[src/rtl/jhash_packer_if.sv]
// Word-stream and group-stream signals between a source, the packer and the jhash core.
// The packer uses the slave modport; the source/core side uses master.
interface jhash_packer_if #(
  parameter int CNT_W = 16
);
  logic [31:0]      in_data;
  logic             in_valid;
  logic             in_last;
  logic             in_empty;
  logic             in_ready;
  logic [31:0]      stream_data0;
  logic [31:0]      stream_data1;
  logic [31:0]      stream_data2;
  logic             stream_valid;
  logic             stream_done;
  logic [1:0]       stream_left;
  logic             stream_ack;
  logic             hash_done;
  logic [CNT_W-1:0] word_cnt;
  logic             pack_done;

  modport master (
    output in_data, in_valid, in_last, in_empty, stream_ack, hash_done,
    input  in_ready, stream_data0, stream_data1, stream_data2,
           stream_valid, stream_done, stream_left, word_cnt, pack_done
  );

  modport slave (
    input  in_data, in_valid, in_last, in_empty, stream_ack, hash_done,
    output in_ready, stream_data0, stream_data1, stream_data2,
           stream_valid, stream_done, stream_left, word_cnt, pack_done
  );
endinterface

[src/rtl/jhash_packer.sv]
// Packs a 32-bit word stream into triples for the jhash core, with hold-off between groups.
// Optional JHASH_PACK_SWAP_EN: byte-reverse every accepted word before storage.
module jhash_packer #(
  parameter int HOLDOFF = 7,
  parameter int CNT_W   = 16
) (
  input logic           clk,
  input logic           rst,
  jhash_packer_if.slave bus
);

  // state   | meaning
  // S_FILL  | accepting words into slots 0..2
  // S_SEND  | full non-final group presented, waiting for stream_ack
  // S_HOLD  | core loading and mixing; counter runs down to 0
  // S_FINAL | final group presented with stream_done, waiting for hash_done
  // S_END   | message complete, only rst leaves
  typedef enum logic [2:0] {S_FILL, S_SEND, S_HOLD, S_FINAL, S_END} state_t;

  localparam int HOLD_W = $clog2(HOLDOFF + 1);

  state_t           state, state_n;
  logic [1:0]       slot, slot_n;
  logic [31:0]      data0, data1, data2;
  logic [31:0]      data0_n, data1_n, data2_n;
  logic [1:0]       left, left_n;
  logic [HOLD_W-1:0] hold_cnt, hold_cnt_n;
  logic [CNT_W-1:0] word_cnt, word_cnt_n;
  logic             valid_q, done_q, pack_done_q;
  logic             valid_n, done_n, pack_done_n;
  logic [31:0]      word_in;
  logic             accept;

`ifdef JHASH_PACK_SWAP_EN
  assign word_in = {bus.in_data[7:0], bus.in_data[15:8], bus.in_data[23:16], bus.in_data[31:24]};
`else
  assign word_in = bus.in_data;
`endif

  assign accept = bus.in_valid && (state == S_FILL);

  always_comb begin
    state_n     = state;
    slot_n      = slot;
    data0_n     = data0;
    data1_n     = data1;
    data2_n     = data2;
    left_n      = left;
    hold_cnt_n  = hold_cnt;
    word_cnt_n  = word_cnt;
    unique case (state)
      S_FILL: begin
        // A zero-length message only makes sense before any word arrived.
        if (bus.in_empty && (word_cnt == '0)) begin
          state_n = S_FINAL;
          left_n  = 2'd0;
          data0_n = '0;
          data1_n = '0;
          data2_n = '0;
        end else if (accept) begin
          case (slot)
            2'd0:    data0_n = word_in;
            2'd1:    data1_n = word_in;
            default: data2_n = word_in;
          endcase
          slot_n     = slot + 2'd1;
          word_cnt_n = (&word_cnt) ? word_cnt : word_cnt + CNT_W'(1);
          if (bus.in_last) begin
            state_n = S_FINAL;
            left_n  = slot + 2'd1;
          end else if (slot == 2'd2) begin
            state_n = S_SEND;
          end
        end
      end
      S_SEND: begin
        if (bus.stream_ack) begin
          state_n    = S_HOLD;
          slot_n     = 2'd0;
          data0_n    = '0;
          data1_n    = '0;
          data2_n    = '0;
          hold_cnt_n = HOLD_W'(HOLDOFF);
        end
      end
      S_HOLD: begin
        hold_cnt_n = hold_cnt - HOLD_W'(1);
        if (hold_cnt <= HOLD_W'(1)) begin
          state_n    = S_FILL;
          hold_cnt_n = '0;
        end
      end
      S_FINAL: begin
        if (bus.hash_done) begin
          state_n = S_END;
          left_n  = 2'd0;
        end
      end
      S_END: begin
        state_n = S_END;
      end
      default: begin
        state_n = S_FILL;
      end
    endcase
    valid_n     = (state_n == S_SEND) || (state_n == S_FINAL);
    done_n      = (state_n == S_FINAL);
    pack_done_n = (state_n == S_END);
  end

  always_ff @(posedge clk or posedge rst) begin
    if (rst) begin
      state       <= S_FILL;
      slot        <= 2'd0;
      data0       <= '0;
      data1       <= '0;
      data2       <= '0;
      left        <= 2'd0;
      hold_cnt    <= '0;
      word_cnt    <= '0;
      valid_q     <= 1'b0;
      done_q      <= 1'b0;
      pack_done_q <= 1'b0;
    end else begin
      state       <= state_n;
      slot        <= slot_n;
      data0       <= data0_n;
      data1       <= data1_n;
      data2       <= data2_n;
      left        <= left_n;
      hold_cnt    <= hold_cnt_n;
      word_cnt    <= word_cnt_n;
      valid_q     <= valid_n;
      done_q      <= done_n;
      pack_done_q <= pack_done_n;
    end
  end

  assign bus.in_ready     = (state == S_FILL);
  assign bus.stream_data0 = data0;
  assign bus.stream_data1 = data1;
  assign bus.stream_data2 = data2;
  assign bus.stream_valid = valid_q;
  assign bus.stream_done  = done_q;
  assign bus.stream_left  = left;
  assign bus.word_cnt     = word_cnt;
  assign bus.pack_done    = pack_done_q;

endmodule

[src/flat_wrapper.sv]
// flat-port wrapper written by rule: the top's interface ports become plain ports
module jhash_packer_flat 
#(
  parameter int HOLDOFF = 7,
  parameter int CNT_W   = 16
)
  (clk, rst, bus_in_data, bus_in_valid, bus_in_last, bus_in_empty, bus_stream_ack, bus_hash_done, bus_in_ready, bus_stream_data0, bus_stream_data1, bus_stream_data2, bus_stream_valid, bus_stream_done, bus_stream_left, bus_word_cnt, bus_pack_done);
  jhash_packer_if #(.CNT_W(CNT_W)) bus_i ();
  input logic clk;
  input logic rst;
  input wire logic [$bits(bus_i.in_data)-1:0] bus_in_data;
  input wire logic [$bits(bus_i.in_valid)-1:0] bus_in_valid;
  input wire logic [$bits(bus_i.in_last)-1:0] bus_in_last;
  input wire logic [$bits(bus_i.in_empty)-1:0] bus_in_empty;
  input wire logic [$bits(bus_i.stream_ack)-1:0] bus_stream_ack;
  input wire logic [$bits(bus_i.hash_done)-1:0] bus_hash_done;
  output wire logic [$bits(bus_i.in_ready)-1:0] bus_in_ready;
  output wire logic [$bits(bus_i.stream_data0)-1:0] bus_stream_data0;
  output wire logic [$bits(bus_i.stream_data1)-1:0] bus_stream_data1;
  output wire logic [$bits(bus_i.stream_data2)-1:0] bus_stream_data2;
  output wire logic [$bits(bus_i.stream_valid)-1:0] bus_stream_valid;
  output wire logic [$bits(bus_i.stream_done)-1:0] bus_stream_done;
  output wire logic [$bits(bus_i.stream_left)-1:0] bus_stream_left;
  output wire logic [$bits(bus_i.word_cnt)-1:0] bus_word_cnt;
  output wire logic [$bits(bus_i.pack_done)-1:0] bus_pack_done;
  assign bus_i.in_data = bus_in_data;
  assign bus_i.in_valid = bus_in_valid;
  assign bus_i.in_last = bus_in_last;
  assign bus_i.in_empty = bus_in_empty;
  assign bus_i.stream_ack = bus_stream_ack;
  assign bus_i.hash_done = bus_hash_done;
  assign bus_in_ready = bus_i.in_ready;
  assign bus_stream_data0 = bus_i.stream_data0;
  assign bus_stream_data1 = bus_i.stream_data1;
  assign bus_stream_data2 = bus_i.stream_data2;
  assign bus_stream_valid = bus_i.stream_valid;
  assign bus_stream_done = bus_i.stream_done;
  assign bus_stream_left = bus_i.stream_left;
  assign bus_word_cnt = bus_i.word_cnt;
  assign bus_pack_done = bus_i.pack_done;
  jhash_packer #(.HOLDOFF(HOLDOFF), .CNT_W(CNT_W)) u_core (.clk(clk), .rst(rst), .bus(bus_i));
endmodule
[config.mk]
export PLATFORM = asap7
export DESIGN_NAME = jhash_packer_flat
export DESIGN_NICKNAME = d
export VERILOG_FILES = /design/src/rtl/jhash_packer_if.sv /design/src/rtl/jhash_packer.sv /design/src/flat_wrapper.sv
export SDC_FILE = /design/constraint.sdc
export NUM_CORES = 1
export LEC_CHECK = 0
export BUFFER_PORTS_ARGS = -buffer_cell BUFx2_ASAP7_75t_R
export CAP_MARGIN = 5
export CORE_MARGIN = 0.5
export CORE_UTILIZATION = 55
export CORNER = TC
export DETAILED_ROUTE_END_ITERATION = 6
export GPL_TIMING_DRIVEN = 0
export PLACE_DENSITY_LB_ADDON = 0.1
export SYNTH_ARGS = -nofsm -noshare
export SYNTH_HDL_FRONTEND = slang
export SYNTH_SLANG_ARGS = --single-unit
[constraint.sdc]
# times in ps, capacitances in fF
create_clock -name clk -period 630 [get_ports clk]
set_input_delay 126 -clock clk [delete_from_list [all_inputs] [get_ports clk]]
set_output_delay 126 -clock clk [all_outputs]
set_load 0.5 [all_outputs]
[asap7_excerpts/config.mk]
# Some lines of asap7/config.mk
# A value set with ?= is a default, which the design's own settings replace.
export DONT_USE_CELLS          = *x1p*_ASAP7* *xp*_ASAP7*
export DONT_USE_CELLS          += SDF* ICG*
export IO_PLACER_H             ?= M4
export IO_PLACER_V             ?= M5
export MIN_ROUTING_LAYER       ?= M2
export MIN_CLK_ROUTING_LAYER   ?= M4
export MAX_ROUTING_LAYER       ?= M7
[asap7_excerpts/tech.lef]
# Some lines of asap7/lef/asap7_tech_1x_201209.lef
LAYER M2
  TYPE ROUTING ;
  DIRECTION HORIZONTAL ;
  WIDTH 0.018 ;
  PITCH 0.045 0.036 ;
END M2
LAYER M3
  TYPE ROUTING ;
  DIRECTION VERTICAL ;
  PITCH 0.036 ;
  WIDTH 0.018 ;
END M3
LAYER M4
  TYPE ROUTING ;
  DIRECTION HORIZONTAL ;
  PITCH 0.048 ;
  WIDTH 0.024 ;
END M4
LAYER M5
  TYPE ROUTING ;
  DIRECTION VERTICAL ;
  PITCH 0.048 ;
  WIDTH 0.024 ;
END M5
LAYER M6
  TYPE ROUTING ;
  DIRECTION HORIZONTAL ;
  PITCH 0.064 ;
  WIDTH 0.032 ;
END M6
LAYER M7
  TYPE ROUTING ;
  DIRECTION VERTICAL ;
  PITCH 0.064 ;
  WIDTH 0.032 ;
  TYPE ROUTING ;
  DIRECTION VERTICAL ;
END M7
# Some lines of asap7/lef/asap7sc7p5t_28_R_1x_220121a.lef
SITE asap7sc7p5t
  CLASS CORE ;
  SIZE 0.054 BY 0.270 ;
END asap7sc7p5t
[asap7_excerpts/setRC.tcl]
# Some lines of asap7/setRC.tcl
# kohm/um and fF/um, for estimates until the routed wires are extracted.
set_layer_rc -layer M2 -resistance 4.62311E-02 -capacitance 1.84542E-01
set_layer_rc -layer M3 -resistance 3.63251E-02 -capacitance 1.53955E-01
set_layer_rc -layer M4 -resistance 2.03083E-02 -capacitance 1.89434E-01
set_layer_rc -layer M5 -resistance 1.93005E-02 -capacitance 1.71593E-01
set_layer_rc -layer M6 -resistance 1.18619E-02 -capacitance 1.76146E-01
set_layer_rc -layer M7 -resistance 1.25311E-02 -capacitance 1.47030E-01
set_wire_rc -signal -resistance 3.23151E-02 -capacitance 1.73323E-01
set_wire_rc -clock -resistance 5.13971E-02 -capacitance 1.44549E-01
[asap7_excerpts/cells.lib]
/* Parts of the Liberty data used for synthesis and timing (excerpt, values as in the source). It
   holds, for a selection of cell families, the type with the most instances after synthesis of the
   first run. It also covers part of the worst setup path after layout of the first run. Some of
   that path's arcs have their delay table, with only the index points near the path's slews and
   loads. Units and nominal conditions, the same in each file, are given once. Other cells,
   attributes and tables are omitted. */
/* asap7/lib/NLDM/asap7sc7p5t_AO_RVT_TT_nldm_211120.lib.gz */
library (asap7sc7p5t_AO_RVT_TT_nldm_211120) {
  delay_model : table_lookup;
  capacitive_load_unit (1,ff);
  leakage_power_unit : "1pW";
  time_unit : "1ps";
  voltage_unit : "1V";
  input_threshold_pct_fall : 50;
  input_threshold_pct_rise : 50;
  nom_temperature : 25;
  nom_voltage : 0.7;
  output_threshold_pct_fall : 50;
  output_threshold_pct_rise : 50;
  slew_lower_threshold_pct_fall : 10;
  slew_lower_threshold_pct_rise : 10;
  slew_upper_threshold_pct_fall : 90;
  slew_upper_threshold_pct_rise : 90;
  operating_conditions (PVT_0P7V_25C) {
    process : 1;
    temperature : 25;
    voltage : 0.7;
  }
  cell (AOI21x1_ASAP7_75t_R) {
    area : 0.11664;
    leakage_power () {
      value : 126.959;
    }
    pin (Y) {
      direction : output;
      function : "(!A1 * !B) + (!A2 * !B)";
      max_capacitance : 23.04;
    }
    pin (A1) {
      direction : input;
      capacitance : 1.11252;
      rise_capacitance : 1.09883;
      fall_capacitance : 1.11252;
    }
    pin (A2) {
      direction : input;
      capacitance : 0.963289;
      rise_capacitance : 0.963289;
      fall_capacitance : 0.962465;
    }
    pin (B) {
      direction : input;
      capacitance : 1.13437;
      rise_capacitance : 1.13437;
      fall_capacitance : 1.1324;
    }
  }
}
/* asap7/lib/NLDM/asap7sc7p5t_INVBUF_RVT_TT_nldm_220122.lib.gz */
library (asap7sc7p5t_INVBUF_RVT_TT_nldm_211120) {
  lu_table_template (delay_template_7x7_x1) {
    variable_1 : input_net_transition;
    variable_2 : total_output_net_capacitance;
  }
  cell (BUFx2_ASAP7_75t_R) {
    area : 0.0729;
    pin (Y) {
      direction : output;
      function : "A";
      max_capacitance : 92.16;
      timing () {
        related_pin : "A";
        timing_sense : positive_unate;
        timing_type : combinational;
        cell_fall (delay_template_7x7_x1) {
          index_1 ("20, 40");
          index_2 ("1.44, 2.88, 5.76, 11.52");
          values ( \
            "23.8343, 26.8191, 32.0155, 41.7962", \
            "30.2713, 33.4216, 38.7057, 48.4234" \
          );
        }
      }
    }
    pin (A) {
      direction : input;
      capacitance : 0.534279;
      rise_capacitance : 0.534279;
      fall_capacitance : 0.53423;
    }
  }
  cell (INVx1_ASAP7_75t_R) {
    area : 0.04374;
    leakage_power () {
      value : 51.1588;
    }
    pin (Y) {
      direction : output;
      function : "!A";
      max_capacitance : 46.08;
      timing () {
        related_pin : "A";
        timing_sense : negative_unate;
        timing_type : combinational;
        cell_fall (delay_template_7x7_x1) {
          index_1 ("40, 80, 160");
          index_2 ("1.44, 2.88");
          values ( \
            "17.8226, 24.5832", \
            "23.7179, 33.1966", \
            "31.2389, 44.3655" \
          );
        }
      }
    }
    pin (A) {
      direction : input;
      capacitance : 0.619928;
      rise_capacitance : 0.619928;
      fall_capacitance : 0.619647;
    }
  }
}
/* asap7/lib/NLDM/asap7sc7p5t_SEQ_RVT_TT_nldm_220123.lib */
library (asap7sc7p5t_SEQ_RVT_TT_nldm_220123) {
  cell (DFFASRHQNx1_ASAP7_75t_R) {
    area : 0.37908;
    leakage_power () {
      value : 288.555;
    }
    pin (QN) {
      direction : output;
      function : "IQN";
      max_capacitance : 46.08;
    }
    pin (CLK) {
      direction : input;
      capacitance : 0.462899;
      rise_capacitance : 0.462899;
      fall_capacitance : 0.461096;
    }
    pin (D) {
      direction : input;
      capacitance : 0.561679;
      rise_capacitance : 0.561679;
      fall_capacitance : 0.558755;
    }
    pin (RESETN) {
      direction : input;
      capacitance : 0.73979;
      rise_capacitance : 0.73979;
      fall_capacitance : 0.737324;
    }
    pin (SETN) {
      direction : input;
      capacitance : 1.07945;
      rise_capacitance : 1.07724;
      fall_capacitance : 1.07945;
    }
    ff (IQN,IQNN) {
      clear : "!SETN";
      clocked_on : "CLK";
      next_state : "!D";
      preset : "!RESETN";
    }
  }
}
/* asap7/lib/NLDM/asap7sc7p5t_SIMPLE_RVT_TT_nldm_211120.lib.gz */
library (asap7sc7p5t_SIMPLE_RVT_TT_nldm_211120) {
  lu_table_template (delay_template_7x7_x1) {
    variable_1 : input_net_transition;
    variable_2 : total_output_net_capacitance;
  }
  cell (AND2x2_ASAP7_75t_R) {
    area : 0.08748;
    pin (Y) {
      direction : output;
      function : "(A * B)";
      max_capacitance : 92.16;
      timing () {
        related_pin : "A";
        timing_sense : positive_unate;
        timing_type : combinational;
        cell_fall (delay_template_7x7_x1) {
          index_1 ("40, 80");
          index_2 ("1.44, 2.88, 5.76, 11.52");
          values ( \
            "32.0602, 35.2617, 40.5906, 50.3558", \
            "42.0096, 45.4473, 51.0381, 60.9304" \
          );
        }
      }
    }
    pin (A) {
      direction : input;
      capacitance : 0.483326;
      rise_capacitance : 0.483326;
      fall_capacitance : 0.470103;
    }
    pin (B) {
      direction : input;
      capacitance : 0.526322;
      rise_capacitance : 0.526025;
      fall_capacitance : 0.526322;
    }
  }
  cell (NAND2x1_ASAP7_75t_R) {
    area : 0.08748;
    pin (Y) {
      direction : output;
      function : "(!A) + (!B)";
      max_capacitance : 46.08;
      timing () {
        related_pin : "B";
        timing_sense : negative_unate;
        timing_type : combinational;
        cell_rise (delay_template_7x7_x1) {
          index_1 ("5, 10, 20");
          index_2 ("2.88, 5.76, 11.52");
          values ( \
            "17.3441, 28.825, 51.5979", \
            "19.0423, 30.5922, 53.3917", \
            "22.6515, 34.1504, 57.0868" \
          );
        }
      }
    }
    pin (A) {
      direction : input;
      capacitance : 0.990183;
      rise_capacitance : 0.990183;
      fall_capacitance : 0.953971;
    }
    pin (B) {
      direction : input;
      capacitance : 0.990331;
      rise_capacitance : 0.988843;
      fall_capacitance : 0.990331;
    }
  }
}
======== Cells and area after synthesis of the first run, for the excerpt's cell types ========
instances and area
  cell                           number  area (um2)
  INVx1                          129     5.642
  DFFASRHQNx1                    123     46.627
  AOI21x1                        67      7.815
  NAND2x1                        38      3.324
  BUFx2                          34      2.479
  AND2x2                         6       0.525
  types not in the excerpt (24)  221     23.372
  all cells                      618     89.784

======== Slew, load and delay along the final worst setup path of the first run ========
With extracted wires. A load is pins plus wire; the timer also models wire resistance, so a delay can differ from the table's value at that load.
launch
  path type ............................... register -> output
  clock arrival at the launching flip-flop .. 82.6 ps
arc by arc
  cell         pins     edge in and out  input wire delay (ps)  input transition (ps)  load (fF)  arc delay (ps)  output arrival (ps)
  DFFASRHQNx1  CLK->QN  rise->fall       0.0                    13.8                   3.33       72.1            154.7
  AND2x2       A->Y     fall->fall       0.4                    41.9                   3.17       36.2            191.3
  NAND2x1      B->Y     fall->rise       0.3                    16.6                   5.49       31.5            223.1
  INVx1        A->Y     rise->fall       0.6                    57.1                   1.90       22.8            246.5
  BUFx2        A->Y     fall->fall       0.1                    26.5                   6.58       35.2            281.9
  BUFx2        A->Y     fall->fall       0.8                    28.1                   0.66       24.8            307.4
at the end point
  data arrival time ....................... 307.5 ps
  data required time ...................... 504.0 ps
  slack ................................... 196.5 ps

==> metrics.md, run 1 <==
| Metric | Value |
|---|---|
| Status | completed |
| Min-Delay Path Class | primary input to async pin |
| Clock transition at path regs | 15 ps |
| Cell mode on critical path | BUFx2 |
| Vias in the first global route | 6739 |
| Synth warn | 1 |
| Sequential share of the synthesized area | 51.93% |
| Commonest non-fill, non-tap cell in the layout | BUFx2 |
| IO buf count | 155 |
| Comb power frac | 51.9% |
| Int Pwr | 0.8865 mW |
| Clock power share | 17.1% |
| Post-cts gate resize count | 0 |
| # diodes | 0 |
| Clock Root Buffer | BUFx4 |
| First-pass GRT wire length | 3.195 mm |
| Vias/cell | 6.737 |
| Post-CTS Setup Bufs | 0 |
| Final Setup Violations | 0 |
| WL final | 1.958 mm |
| Footprint of the multi-input gates | 34.38 sq um |
| Layout cell share with drive strength beyond 1 | 34.88% |
| Synth Instances | 618 |
| Syn Std Cell Area | 89.78 sq um |
| Unrepaired setup endpoints after global routing | no |
| Initial detailed-routing violation count | 152 |
| Final GP Congestion | 0.5511 |
| Setup Skew | 5.290 ps |
| Worst-skew pair later-pin latency | 84 ps |
| Layout fillers | 854 |
| Syn_area_per_cell | 0.1453 sq um |
| Critical-path cell list | AND2x2 -> NAND2x1 -> INVx1 -> BUFx2 -> BUFx2 |
| Drt wl/cell | 1.914 um |
| Reg power frac | 31.0% |
| Reg-to-reg endpoint | u_core.bus.stream_data1[10] |
| Max-cap viol count | 0 |
| Largest net degree at the start of global routing | 58 |
| Total Routing Usage GR | 13.09% |
| Layout area overhead | 28.34% |
| Startpoint Class | flop |
| Core Box Area | 161.0 sq um |
| Row count | 47 |
| DRT Pass-1 Iters | 6 |
| Slew Viols, Final | 0 |
| CTS tree | done |
| I/O pins | 157 |
| TNS Setup | 0 ps |
| Worst R2R Start | u_core.bus.word_cnt[4] |
| NetSw | 0.5615 mW |
| Final core occ | 71.55% |
| Post-DP HPWL | 1.437 mm |
| Final Cycle Share | 68.80% |
| H-tree depth | 4 |
| Clock sinks | 123 |
| # DRC | 0 |
| Synth unique cells | 30 |
| Pwr/cell area | 12570 mW/mm^2 |
| Nets | 955 |
| Worst VDD drop | 3.347 mV |
| Commonest cells after routing, fill and taps aside | BUFx2, INVx1, DFFASRHQNx1, TIEHIx1 |
| Crit end category | primary output |
| Starting Density | 55.75% |
| Fin crit period | 433.5 ps |
| Overflow after GRT | 0 |
| DR vias | 6892 |
| DIE WIDTH | 13.78 um |
| CP Max Fanout | 10 |
| Leak | 77.72 nW |
| FF-to-FF path depth | 6 |
| Crit path launch | u_core.bus.pack_done |
| Post-DRT Antenna Nets | 0 |
| Slowest CP cell | DFFASRHQNx1 |
| F_max | 2307 MHz |
| Slew @ Worst Pin | 100.2 ps |
| Die Height | 13.78 um |
| Die area | 189.8 sq um |
| Relative slew slack | 68.70% |
| Main synth FF type | DFFASRHQNx1 |
| #FFs+latches synth | 123 |
| Net Sw Frac | 38.77% |
| Max incr delay on CP | 72 ps |
| # hold bufs at CTS | 0 |
| Ys async rst share | 100.0% |
| CTS Buf Count | 17 |
| Fin. Hold Viols | 0 |
| Register area | 46.63 sq um |
| Crit path DAT | 307 ps |
| Req. time, crit path | 504 ps |
| Reg2Reg Setup Slack | 279 ps |
| Bufs on Longest Clock Path | 2 |
| Critical Setup Path Class | flop to primary output |
-- power groups by stage --
stage	clock (mW)	combinational (mW)	sequential (mW)
2_1_floorplan	0	0.559	0.445
3_3_place_gp	0	0.737	0.453
3_5_place_dp	0	0.750	0.454
4_1_cts	0.249	0.752	0.449
5_1_grt	0.257	0.789	0.455
6_report	0.248	0.752	0.449
-- how the worst max path moves through the flow --
stage | end | slack (ps) | cells after the start
floorplan | u_core.bus.pack_done | 174 | 1
detailed placement | u_core.bus.stream_data1[3] | 219 | 7
global placement | u_core.bus.stream_data1[9] | 73 | 2
finish | bus_in_ready | 197 | 5
CTS | bus_in_ready | 196 | 5
global route | bus_in_ready | 185 | 5
-- through the flow --
step / cell area, sq um / power (mW) / hold WS [ps] / worst slack (ps) / instances
6_report: 115.2 / 1.448 / 50.86 / 196.5 / 1023
4_1_cts: 115.2 / 1.450 / 48.68 / 195.8 / 1023
3_3_place_gp: 109.2 / 1.190 / 56.26 / 72.56 / 989
2_1_floorplan: 95.12 / 1.004 / 55.19 / 173.6 / 740
5_1_grt: 115.2 / 1.501 / 47.58 / 184.9 / 1023
3_5_place_dp: 110.1 / 1.203 / 57.60 / 219.5 / 991
-- routing by layer --
metal	part of all wire, %	vias to the layer above	global-route usage [%]	wire [um]
M3	51	514	26.79	1005
M6	0	0	0	0
M7	0	-	0	0
M4	11	107	4.730	224
M2	33	3766	28.76	650
M1	-	2505	-	-
M5	4.0	0	4.041	78
-- cell usage after synthesis, drive strengths merged (3+ instances only) --
library cell	instances	area, sq um
BUF	40	3.091
OR4	9	0.9185
AND4	35	3.572
AO21	40	3.499
NOR2	3	0.2624
OA21	67	6.838
NAND2	38	3.324
AO32	3	0.3499
AND2	6	0.5249
AND5	3	0.5249
INV	129	5.642
XNOR2	13	2.085
OR5	5	0.5832
AOI21	67	7.815
AND3	10	0.8748
DFFASRHQN	123	46.63
OR3	9	0.7873
OAI21	5	0.5832
-- layout make-up --
cell class              count  share of cell area (%)
plain buffers              40                   2.683
clock buffers              24                   3.885
clock inverters             8                  0.5821
inverters                 129                   4.935
multi-input cells         325                   29.84
flip-flops and latches    123                   40.47
well taps                  94                   2.379
tie cells                 123                   4.669
repair buffers            157                   10.57
-- sequential cells by signal, indices dropped and copies added (netlist names) --
register,cells
u_core.hold_cnt,3
u_core.bus.stream_data2,32
u_core.bus.stream_done,1
u_core.bus.pack_done,1
u_core.bus.word_cnt,16
u_core.bus.stream_left,2
u_core.bus.stream_data1,32
u_core.state,1
u_core.slot,2
u_core.bus.stream_data0,32
u_core.bus.stream_valid,1
-- cell families after synthesis --
logic type,after synthesis,synth area share [%]
compound gates,190,22.75
buf+inv,169,9.727
other cells,1,0.04872
flops,123,51.93
simple gates,121,13.04
xor+xnor,14,2.501
-- worst max-delay path: cells and delay by family (launching register included) --
family / cells / cell delay, ps
buf+inv: 3 / 83
flops: 1 / 72
simple gates: 2 / 68
Power figures use the tool's default switching activity.
==> run 2, diff against run 1 <==
==> constraint.sdc (replaced) <==
# times in ps, capacitances in fF
create_clock -name clk -period 400 [get_ports clk]
set_input_delay 80 -clock clk [delete_from_list [all_inputs] [get_ports clk]]
set_output_delay 80 -clock clk [all_outputs]
set_load 0.5 [all_outputs]
==> run 2 against run 1 <==
Sequential power rose by 58%. Via count rose by 0.57%. Sequential cell count did not move. Clock skew rose by 0.27 ps. Sequential share of layout area fell by 0.12 points. Count of clock-buffer cells in the layout rose by 4. Utilization rose by 0.21 points. Worst setup slack got worse by 170 ps. Routed wire length fell by 0.41%. Combinational power rose by 57%. Die area did not move. Largest power group unchanged. Critical path type unchanged.
==> metrics.md, run 2 (synthesis gave the netlist of run 1 again) <==
| Metric | Value |
|---|---|
| Drt wl/cell | 1.908 um (-0.31%) |
| # DRC | 0 (unchanged) |
| TNS Setup | 0 ps (unchanged) |
| Clock sinks | 123 (unchanged) |
| # hold bufs at CTS | 0 (unchanged) |
| Nets | 955 (unchanged) |
| Critical-path cell list | AND2x2 -> NAND2x2 -> INVx1 -> BUFx2 -> BUFx2 |
| Vias/cell | 6.782 (+0.66%) |
| Req. time, crit path | 320 ps (-184 ps) |
| Final Setup Violations | 0 (unchanged) |
| Setup Skew | 5.560 ps (+0.2700 ps) |
| CP top delay family | buffers and inverters |
| CTS tree | done |
| Initial detailed-routing violation count | 143 (-5.9%) |
| Core Box Area | 161.0 sq um (unchanged) |
| WL final | 1.950 mm (-0.41%) |
| Worst-skew pair later-pin latency | 83 ps (about the same) |
| Slew @ Worst Pin | 79.29 ps (-20.88 ps) |
| DR vias | 6931 (+0.57%) |
| Post-cts gate resize count | 0 (unchanged) |
| Layout area overhead | 28.71% |
| Final GP Congestion | 0.5659 (+2.7%) |
| Die Height | 13.78 um (unchanged) |
| Post-Place Cells | 991 (unchanged) |
| Starting Density | 55.75% (unchanged) |
| Post-DRT Antenna Nets | 0 (unchanged) |
| M3 GRT Util | 25.75% (-1.0 points) |
| Crit path DAT | 292 ps (-16 ps) |
| Largest net degree at the start of global routing | 49 (-16%) |
| Final hold slack | 11.62 ps (-39.24 ps) |
| Row count | 47 (unchanged) |
| DIE WIDTH | 13.78 um (unchanged) |
| I/O pins | 157 (unchanged) |
| IO buf count | 155 (unchanged) |
| DRT Pass-1 Iters | 4 (-2) |
| Min-Delay Path Class | primary input to async pin |
| Unrepaired setup endpoints after global routing | no |
| Clock transition at path regs | 15 ps (about the same) |
| Leak | 78.24 nW (+0.67%) |
| Worst VDD drop | 5.730 mV (+71%) |
| Startpoint Class | flop |
| Clock Root Buffer | BUFx4 |
| First-pass GRT wire length | 3.148 mm (-1.5%) |
| Critical Setup Path Class | flop to primary output |
| Busiest grt layer | M2 |
| F_max | 2690 MHz |
| Max-cap viol count | 0 (unchanged) |
| Buf+Inv Stages, Crit Path | 3 (unchanged) |
| # diodes | 0 (unchanged) |
| Total Routing Usage GR | 12.84% (-0.26 points) |
| Final core occ | 71.76% (+0.21 points) |
| Fin crit period | 371.8 ps |
| Total power | 2.300 mW (+59%) |
| Bufs on Longest Clock Path | 2 (unchanged) |
| Commonest non-fill, non-tap cell in the layout | BUFx2 |
| CTS Buf Count | 17 (unchanged) |
| Fin. Hold Viols | 0 (unchanged) |
| Die area | 189.8 sq um (unchanged) |
| Vias in the first global route | 6645 (-1.4%) |
| Commonest cells after routing, fill and taps aside | BUFx2, INVx1, DFFASRHQNx1, TIEHIx1 |
| Final Non-Filler Cells | 1022 (-0.098%) |
| H-tree depth | 4 (unchanged) |
| Final Cycle Share | 92.94% |
| Slowest CP cell | DFFASRHQNx1 |
| Cell mode on critical path | BUFx2 |
| Relative slew slack | 75.22% (+6.5 points) |
| Pwr/cell area | 19900 mW/mm^2 (+58%) |
| CP Max Fanout | 10 (unchanged) |
| Layout cell share with drive strength beyond 1 | 34.91% (+0.038 points) |
| Overflow after GRT | 0 (unchanged) |
| GRT M2 Usage | 29.51% (+0.75 points) |
| M4 Use GR | 3.568% (-1.2 points) |
| Crit end category | primary output |
| Slew Viols, Final | 0 (unchanged) |
| Post-DP HPWL | 1.427 mm (-0.68%) |
| Post-CTS Setup Bufs | 0 (unchanged) |
| Status | completed |
| Max incr delay on CP | 73 ps (about the same) |
run 2: changes by cell type in the layout (fill, tap and decap cells not counted), sizes merged:
cell	change
INV	-5
BUF	+4
run 2: cell type report:
type                    count  area [sq um]
tie cells                 123         5.380
inverters                 129         5.686
clock inverters             3        0.2479
fillers                   852         45.48
flip-flops and latches    123         46.63
well taps                  94         2.741
plain buffers              40         3.091
multi-input cells         325         34.44
repair buffers            157         12.17
clock buffers              28         5.176
run 2: final timing paths:
check / start / end / slack [ps] / cells after the start
min in group clk: bus_hash_done / u_core.bus.pack_done / 25 / 2
worst max register to register: u_core.bus.word_cnt[4] / u_core.bus.stream_data2[31] / 50 / 6
worst min-delay path: rst / u_core.bus.stream_data0[26] / 12 / 2
worst min register to register: u_core.hold_cnt[2] / u_core.hold_cnt[2] / 56 / 1
worst max-delay path: u_core.bus.pack_done / bus_in_ready / 28 / 5
max in group asynchronous: rst / u_core.bus.stream_data0[4] / 265 / 4
run 2: metal layers:
layer | wire length [um] | vias to the layer above
M1 | - | 2504
M2 | 664 | 3800
M3 | 989 | 527
M4 | 223 | 98
M5 | 73 | 2
M6 | 0 | 0
M7 | 0 | -
run 2: worst register-to-register path: stages, from the launching register on:
cell and delay (ps):
DFFASRHQNx1 74, AND4x1 41, AND5x2 58, AOI211x1 54
NOR2x1 52, BUFx4f 43, AOI21x1 21
run 2: metrics by stage:
step / instance area (sq um) / setup WS, ps
global route: 115.6 / 15.04
finish: 115.6 / 28.22
floorplan: 95.13 / 80.96
detailed placement: 110.1 / 30.28
global placement: 109.2 / 35.62
CTS: 115.5 / 14.04
run 2: power by group:
part	internal (mW)	total [mW]	switching, mW
clock	0.263	0.408	0.145
combinational	0.549	1.18	0.634
sequential	0.612	0.708	0.0958
